<file path="src/rtl/event_accum_pkg.sv">
// ----------------------------------------------------------------------------
// event_accum_pkg
//
// Shared definitions for the event accumulator:
//   - one-hot state encoding for CLEAR, ARM, CAPTURE, FLUSH and READOUT
//   - log2_ceil(): constant function used to size address and count fields
//   - sat_add(): clamping adder used when ACCUM_SATURATE_EN is defined
// ----------------------------------------------------------------------------
package event_accum_pkg;

    localparam int STATE_W = 5;

    localparam logic [STATE_W-1:0] ST_CLEAR   = 5'b00001;
    localparam logic [STATE_W-1:0] ST_ARM     = 5'b00010;
    localparam logic [STATE_W-1:0] ST_CAPTURE = 5'b00100;
    localparam logic [STATE_W-1:0] ST_FLUSH   = 5'b01000;
    localparam logic [STATE_W-1:0] ST_READOUT = 5'b10000;

    // Smallest n with 2**n >= value (log2_ceil(1) == 0).
    function automatic int unsigned log2_ceil(input int unsigned value);
        int unsigned n;
        n = 0;
        while ((64'd1 << n) < 64'(value)) begin
            n = n + 1;
        end
        return n;
    endfunction

    // Adds inc to acc and clamps the result to a signed width-bit range.
    // An accumulator already sitting on either limit stays there, so a run
    // that saturates reports the limit rather than drifting back inside.
    // Operands are carried at 64 bits so any legal accumulator width fits.
    function automatic logic signed [63:0] sat_add(
        input logic signed [63:0] acc,
        input logic signed [63:0] inc,
        input int unsigned        width
    );
        logic signed [63:0] hi;
        logic signed [63:0] lo;
        logic signed [63:0] sum;
        hi  = (64'sd1 <<< (width - 1)) - 64'sd1;
        lo  = -hi - 64'sd1;
        sum = acc + inc;
        if (acc == hi || acc == lo) begin
            return acc;
        end else if (sum > hi) begin
            return hi;
        end else if (sum < lo) begin
            return lo;
        end
        return sum;
    endfunction

endpackage

</file>
<file path="src/rtl/event_accum_ram.sv">
// ----------------------------------------------------------------------------
// event_accum_ram
//
// Simple dual-port RAM holding the running sums, DATA_W x DEPTH.
// One write port, one read port with a registered 1-cycle read. The read
// register only updates when re_i is high, so the last word read stays on
// rdata_o while the consumer stalls.
//
// Ports:
//   clk      in   clock
//   we_i     in   write enable
//   waddr_i  in   write address
//   wdata_i  in   write data
//   re_i     in   read enable
//   raddr_i  in   read address
//   rdata_o  out  registered read data (valid the cycle after re_i)
// ----------------------------------------------------------------------------
module event_accum_ram #(
    parameter int DATA_W = 16,
    parameter int DEPTH  = 128,
    parameter int ADDR_W = 7
) (
    input  logic              clk,
    input  logic              we_i,
    input  logic [ADDR_W-1:0] waddr_i,
    input  logic [DATA_W-1:0] wdata_i,
    input  logic              re_i,
    input  logic [ADDR_W-1:0] raddr_i,
    output logic [DATA_W-1:0] rdata_o
);

    logic [DATA_W-1:0] mem_q [DEPTH];
    logic [DATA_W-1:0] rdata_q;

    // NOTE: the array and read register carry no reset; a reset on them
    // would stop the tools mapping this onto block RAM. The controller's
    // CLEAR pass writes every location before it is ever read.
    always_ff @(posedge clk) begin
        if (we_i) begin
            mem_q[waddr_i] <= wdata_i;
        end
        if (re_i) begin
            rdata_q <= mem_q[raddr_i];
        end
    end

    assign rdata_o = rdata_q;

endmodule

</file>
<file path="src/rtl/event_accumulator.sv">
// ----------------------------------------------------------------------------
// event_accumulator
//
// Coherently sums NUM_EVENTS triggered records of RECORD_LEN signed samples,
// subtracting the sample seen on the trigger cycle (baseline) from every
// sample of that event. Running sums live in event_accum_ram. After the last
// event the record is streamed out over valid/ready, each location being
// cleared as it is accepted.
//
// Build option: define ACCUM_SATURATE_EN to clamp sums to the signed ACC_W
// range (sticky at the limit); otherwise sums wrap modulo 2**ACC_W.
//
// Ports:
//   clk          in   clock
//   rst          in   synchronous active-high reset
//   sample_in    in   signed ADC sample, valid every cycle
//   trigger      in   single-cycle event strobe
//   dout         out  signed summed sample
//   dout_valid   out  dout holds a word
//   dout_ready   in   consumer accepts the word
//   dout_last    out  final word of the record
//   busy         out  high in every state except ARM
//   trig_missed  out  one-cycle pulse when a trigger is ignored
//   event_count  out  events summed so far in the current run
// ----------------------------------------------------------------------------
module event_accumulator
    import event_accum_pkg::*;
#(
    parameter int SAMPLE_W   = 8,
    parameter int RECORD_LEN = 128,
    parameter int NUM_EVENTS = 256,
    parameter int ACC_W      = 16
) (
    input  logic                           clk,
    input  logic                           rst,
    input  logic signed [SAMPLE_W-1:0]     sample_in,
    input  logic                           trigger,
    output logic signed [ACC_W-1:0]        dout,
    output logic                           dout_valid,
    input  logic                           dout_ready,
    output logic                           dout_last,
    output logic                           busy,
    output logic                           trig_missed,
    output logic [log2_ceil(NUM_EVENTS):0] event_count
);

    localparam int ADDR_W = log2_ceil(RECORD_LEN);
    localparam int EC_W   = log2_ceil(NUM_EVENTS) + 1;

    localparam logic [ADDR_W-1:0] LAST_ADDR = ADDR_W'(RECORD_LEN - 1);

    logic [STATE_W-1:0]        state_q,       state_d;
    logic [ADDR_W-1:0]         addr_q,        addr_d;
    logic [SAMPLE_W-1:0]       baseline_q,    baseline_d;
    logic signed [SAMPLE_W:0]  corr_q,        corr_d;
    logic [ADDR_W-1:0]         waddr_q,       waddr_d;
    logic                      wpend_q,       wpend_d;
    logic                      flush_q,       flush_d;
    logic [EC_W-1:0]           event_count_q, event_count_d;
    logic                      dout_valid_q,  dout_valid_d;
    logic                      dout_last_q,   dout_last_d;
    logic [ADDR_W-1:0]         out_addr_q,    out_addr_d;
    logic                      rd_done_q,     rd_done_d;
    logic                      trig_missed_q, trig_missed_d;

    logic                      ram_we;
    logic [ADDR_W-1:0]         ram_waddr;
    logic [ACC_W-1:0]          ram_wdata;
    logic                      ram_re;
    logic [ADDR_W-1:0]         ram_raddr;
    logic signed [ACC_W-1:0]   ram_rdata;

    logic signed [SAMPLE_W:0]  sample_ext;
    logic signed [SAMPLE_W:0]  baseline_ext;
    logic signed [ACC_W-1:0]   corr_ext;
    logic signed [ACC_W-1:0]   sum;
    logic [EC_W-1:0]           event_count_inc;
    logic                      accept;

    event_accum_ram #(
        .DATA_W (ACC_W),
        .DEPTH  (RECORD_LEN),
        .ADDR_W (ADDR_W)
    ) u_ram (
        .clk     (clk),
        .we_i    (ram_we),
        .waddr_i (ram_waddr),
        .wdata_i (ram_wdata),
        .re_i    (ram_re),
        .raddr_i (ram_raddr),
        .rdata_o (ram_rdata)
    );

    // Baseline correction at SAMPLE_W+1 bits cannot overflow.
    assign sample_ext   = {sample_in[SAMPLE_W-1], sample_in};
    assign baseline_ext = {baseline_q[SAMPLE_W-1], baseline_q};
    assign corr_ext     = ACC_W'(corr_q);

    // ram_rdata is the running sum for waddr_q, read in the previous cycle.
`ifdef ACCUM_SATURATE_EN
    assign sum = ACC_W'(sat_add(64'(ram_rdata), 64'(corr_ext), ACC_W));
`else
    assign sum = ram_rdata + corr_ext;
`endif

    assign event_count_inc = event_count_q + EC_W'(1);
    assign accept          = dout_valid_q && dout_ready;

    // NOTE: every signal written here gets a default first, so no path
    // leaves one unassigned and no latch is inferred.
    always_comb begin
        state_d       = state_q;
        addr_d        = addr_q;
        baseline_d    = baseline_q;
        corr_d        = corr_q;
        waddr_d       = waddr_q;
        wpend_d       = 1'b0;
        flush_d       = flush_q;
        event_count_d = event_count_q;
        dout_valid_d  = dout_valid_q;
        dout_last_d   = dout_last_q;
        out_addr_d    = out_addr_q;
        rd_done_d     = rd_done_q;
        trig_missed_d = trigger && (state_q != ST_ARM);
        ram_we        = 1'b0;
        ram_waddr     = waddr_q;
        ram_wdata     = sum;
        ram_re        = 1'b0;
        ram_raddr     = addr_q;

        // Second half of the read-modify-write started in CAPTURE.
        if (wpend_q) begin
            ram_we = 1'b1;
        end

        case (state_q)
            ST_CLEAR: begin
                ram_we    = 1'b1;
                ram_waddr = addr_q;
                ram_wdata = '0;
                addr_d    = addr_q + ADDR_W'(1);
                if (addr_q == LAST_ADDR) begin
                    state_d = ST_ARM;
                end
            end

            ST_ARM: begin
                if (trigger) begin
                    baseline_d = sample_in;
                    addr_d     = '0;
                    state_d    = ST_CAPTURE;
                end
            end

            ST_CAPTURE: begin
                ram_re  = 1'b1;
                corr_d  = sample_ext - baseline_ext;
                waddr_d = addr_q;
                wpend_d = 1'b1;
                addr_d  = addr_q + ADDR_W'(1);
                if (addr_q == LAST_ADDR) begin
                    flush_d = 1'b0;
                    state_d = ST_FLUSH;
                end
            end

            ST_FLUSH: begin
                flush_d = 1'b1;
                if (flush_q) begin
                    event_count_d = event_count_inc;
                    if (event_count_inc == EC_W'(NUM_EVENTS)) begin
                        addr_d       = '0;
                        rd_done_d    = 1'b0;
                        dout_valid_d = 1'b0;
                        dout_last_d  = 1'b0;
                        state_d      = ST_READOUT;
                    end else begin
                        state_d = ST_ARM;
                    end
                end
            end

            ST_READOUT: begin
                // Clear each location as its word is taken.
                if (accept) begin
                    ram_we    = 1'b1;
                    ram_waddr = out_addr_q;
                    ram_wdata = '0;
                end
                // Fetch the next word whenever the output slot is empty or
                // is being emptied this cycle; while stalled the RAM read
                // register is left alone so dout holds.
                if (!dout_valid_q || dout_ready) begin
                    if (!rd_done_q) begin
                        ram_re       = 1'b1;
                        out_addr_d   = addr_q;
                        dout_valid_d = 1'b1;
                        dout_last_d  = (addr_q == LAST_ADDR);
                        rd_done_d    = (addr_q == LAST_ADDR);
                        addr_d       = addr_q + ADDR_W'(1);
                    end else begin
                        dout_valid_d = 1'b0;
                        dout_last_d  = 1'b0;
                    end
                end
                if (accept && dout_last_q) begin
                    event_count_d = '0;
                    state_d       = ST_ARM;
                end
            end

            default: begin
                addr_d  = '0;
                state_d = ST_CLEAR;
            end
        endcase
    end

    // NOTE: state registers use non-blocking assignments so every register
    // samples the values from before this edge, independent of block order.
    always_ff @(posedge clk) begin
        if (rst) begin
            state_q       <= ST_CLEAR;
            addr_q        <= '0;
            baseline_q    <= '0;
            corr_q        <= '0;
            waddr_q       <= '0;
            wpend_q       <= 1'b0;
            flush_q       <= 1'b0;
            event_count_q <= '0;
            dout_valid_q  <= 1'b0;
            dout_last_q   <= 1'b0;
            out_addr_q    <= '0;
            rd_done_q     <= 1'b0;
            trig_missed_q <= 1'b0;
        end else begin
            state_q       <= state_d;
            addr_q        <= addr_d;
            baseline_q    <= baseline_d;
            corr_q        <= corr_d;
            waddr_q       <= waddr_d;
            wpend_q       <= wpend_d;
            flush_q       <= flush_d;
            event_count_q <= event_count_d;
            dout_valid_q  <= dout_valid_d;
            dout_last_q   <= dout_last_d;
            out_addr_q    <= out_addr_d;
            rd_done_q     <= rd_done_d;
            trig_missed_q <= trig_missed_d;
        end
    end

    assign dout        = ram_rdata;
    assign dout_valid  = dout_valid_q;
    assign dout_last   = dout_last_q;
    assign busy        = (state_q != ST_ARM);
    assign trig_missed = trig_missed_q;
    assign event_count = event_count_q;

endmodule
</file>
<file path="config.mk">
export PLATFORM = ihp-sg13g2
export DESIGN_NAME = event_accumulator
export DESIGN_NICKNAME = d
export VERILOG_FILES = /design/src/rtl/event_accum_pkg.sv /design/src/rtl/event_accum_ram.sv /design/src/rtl/event_accumulator.sv
export SDC_FILE = /design/constraint.sdc
export NUM_CORES = 2
export LEC_CHECK = 0
export BUFFER_PORTS_ARGS = -buffer_cell sg13g2_buf_2
export CORE_UTILIZATION = 47
export DETAILED_ROUTE_END_ITERATION = 8
export PLACE_DENSITY = 0.62
export SKIP_CTS_REPAIR_TIMING = 1
export SYNTH_ARGS = -nofsm -noshare
export SYNTH_HDL_FRONTEND = slang
export SYNTH_SLANG_ARGS = --single-unit
</file>
<file path="constraint.sdc">
create_clock -name clk -period 2.65 [get_ports clk]
set_input_delay 0 -clock clk [delete_from_list [all_inputs] [get_ports clk]]
set_output_delay 0 -clock clk [all_outputs]
set_load 0.05 [all_outputs]
</file>
==> metrics.md <==
| Metric | Value |
|---|---|
| Outcome | `finished with violations` |
| Failing checks | `max-fanout violations` |
| Io pins | `41` |
| Root Buffer | `buf_16` |
| Distinct cells, synth | `39` |
| Pwr Density | `between 300 and 400 nW/µm²` |
| First-pass GRT wire length | `approximately 820000 µm` |
| Initial Util | `0.473` |
| Rows | `183` |
| FF+latch count, synth | `approximately 2100` |
| Psw | `19.5 mW` |
| Top post-synthesis cells by area | `dfrbpq_1 46%, mux4_1 11%, o21ai_1 8.4%, nand2_1 6.9%, nand4_1 4.9%` |
| Vias in the first global route | `100367` |
| DRC | `0` |
| PortBufs | `40` |
| Worst Hold Margin | `0.220 ns` |
| Min Tclk post-route | `2.61 ns` |
| DIE AREA | `between 500000 and 600000 µm²` |
| RSZ-0062 raised after global routing | `yes` |
| Max-fanout violation count | `1` |
| Switching Fraction | `0.211` |
| DR iter-0 viols | `7955` |
| P&R area growth vs syn | `13.3%` |
| Mapped cell area | `around 230000 µm²` |
| Drt wl/cell | `36.1 µm` |
| Fin crit share | `0.986` |
| Layout Nets | `15686` |
| Clock power frac | `0.340` |
| Drt first pass iters | `5` |
| MaxCap Viol Count | `0` |
| CTS buffer count | `roughly 350` |
| Htree depth | `6` |
| Antenna Nets Post-Route | `0` |
| Routed vias/inst | `6.61` |
| Post-synth top cells | `2152 x nand2_1, 2122 x dfrbpq_1, 2098 x o21ai_1, 1033 x nand4_1, 927 x nand3_1` |
| Clk_skew | `approximately 0.020 ns` |
| Largest net degree at the start of global routing | `17` |
| Final global-route overflow total | `0` |
| Max-slew violations | `0` |
| Sequential area share after synthesis | `0.457` |
| CTS sink count | `2122` |
| Hold violation total from the final report | `0` |
| Detailed placement HPWL | `444000 µm` |
| Clock buffer depth | `4` |
| Worst EP required | `2.99 ns` |
| Hold WC Path Type | `in -> reg` |
| Clock-pin slew on the worst setup and hold paths | `roughly 0.020 ns` |
| Fraction of layout cells with a size suffix above 1 | `0.137` |
| CTS tree | `done` |
| Die Wd | `between 700 and 800 µm` |
| Crit Path Category | `reg -> reg` |
| Tap Cells | `0` |
| Clock Latency Late Sink | `0.49 ns` |
| Post-synth top area cell | `dfrbpq_1` |
| Yosys top cell area share | `0.457` |
| GP Congestion | `roughly 0.54` |
| Vias | `103737` |
| Post-Syn Instances | `12187` |
| Initial antenna violation count | `6` |
| Synthesized area per cell | `approximately 19 µm²` |
| Max FO, Critical Path | `8` |
| Leak | `15600 nW` |
| Most numerous cell in the Yosys netlist | `nand2_1` |
| Sequential share of power | `0.474` |
| Maximum VDD drop | `around 0.013 V` |
| Startpoint types | `flip-flop` |
| Pint | `72.7 mW` |
| Die H | `around 730 µm` |
| Final wirelength | `567000 µm` |
| Combinational Power Share | `0.186` |
| Setup-failing EPs final | `0` |
| Top_reg_cell synth | `dfrbpq_1` |
| YS warnings | `1` |
| All-Layer GR Usage | `0.132` |
| Total power draw | `92.2 mW` |
| CP arrival | `2.95 ns` |
| Setup crit end kind | `flip-flop` |
| Core ar. | `481000 µm²` |
| Slew @ Worst Pin | `0.623 ns` |
| Max_slew headroom | `0.751` |
| Max Clk Rate | `about 0.38 GHz` |
## worst paths after layout
path | from | end | slack, ns | depth (start not counted)
max | state_q[2] | u_ram.mem_q[79][1] | 0.04 | 11
min | sample_in[5] | baseline_q[5] | 0.22 | 6
max reg2reg | state_q[2] | u_ram.mem_q[79][1] | 0.04 | 11
min reg2reg | u_ram.mem_q[72][5] | u_ram.mem_q[72][5] | 0.28 | 2
## sequential cells by signal (all words and copies together) (netlist names)
signal / count
addr_q: 7
baseline_q: 8
corr_q: 9
dout_last: 1
dout_valid: 1
event_count: 9
flush_q: 1
out_addr_q: 7
rd_done_q: 1
state_q: 5
trig_missed: 1
u_ram.mem_q: 2048
u_ram.rdata_o: 16
waddr_q: 7
wpend_q: 1
## power by group through the flow
stage          registers, mW  clock network [mW]  logic [mW]
4_1_cts                 43.6                31.4        16.8
5_1_grt                 43.6                32.6        17.8
3_5_place_dp            44.0                   0        16.8
2_1_floorplan           44.0                   0        12.9
3_3_place_gp            44.0                   0        16.6
6_report                43.7                31.3        17.2
## cell usage in the layout, fill, tap and decap left out, types with 20 or more instances in the layout
cell type / count
dfrbpq_1: 2118
nor2_1: 412
buf_8: 208
o21ai_1: 2098
inv_1: 20
a21oi_1: 74
buf_2: 558
nor2b_1: 28
buf_4: 289
buf_16: 391
nand2_1: 2148
mux4_1: 670
and2_1: 22
nor2_2: 666
tiehi: 2122
nand3_1: 927
nand2b_1: 23
buf_1: 1725
nand4_1: 1033
## metrics by stage
stage | setup slack [ns] | cells | setup TNS [ns] | area (µm²) | util
floorplan | 0.666 | 14308 | 0 | 243000 | -
finish | 0.0384 | 15704 | 0 | 257000 | 0.536
global route | -0.100 | 15703 | -3.51 | 257000 | 0.536
global placement | -0.0780 | 15198 | -2.22 | 238000 | 0.496
detailed placement | -0.136 | 15200 | -8.74 | 238000 | 0.496
CTS | -0.187 | 15578 | -25.48 | 256000 | 0.531
## per-layer routing
metal,global-route usage,part of all wire,vias to the layer above,routed length [µm]
Metal4,0.0133,0.069,174,39200
Metal1,-,-,50269,-
Metal5,0.00190,0.0065,-,3680
Metal3,0.220,0.46,4524,258000
Metal2,0.298,0.47,48770,266000
## area by class of cell
class                   count  area (µm²)
diodes                      1        5.44
clock buffers             378       17100
fillers                 25861      223000
inverters                  20         109
multi-input cells        8253       93400
flip-flops and latches   2122      104000
tie cells                2122       15400
repair buffers           2808       27500
## worst max-delay path, cell delays in order, from the launching register on
cell and delay (ns):
dfrbpq_1 0.21, nor3_2 0.21, and4_2 0.28, buf_1 0.12
a22oi_1 0.12, a221oi_1 0.30, buf_2 0.19, buf_1 0.10
nand4_1 0.40, buf_4 0.22, buf_1 0.17, o21ai_1 0.14
## cell families (layout without fill, tap and decap cells)
family	count (synthesis)	count (layout)	share of synthesized area
and+or+nand+nor	5339	5339	0.207
buffers and inverters	1811	3206	0.132
AOI/OAI and AO/OA	2218	2218	0.0893
xor gates and xnor gates	19	19	0.00121
DFF	2122	2122	0.457
other	1	2123	0.0000319
muxes	677	677	0.113
Note: power is estimated with default switching activity, not from simulation.
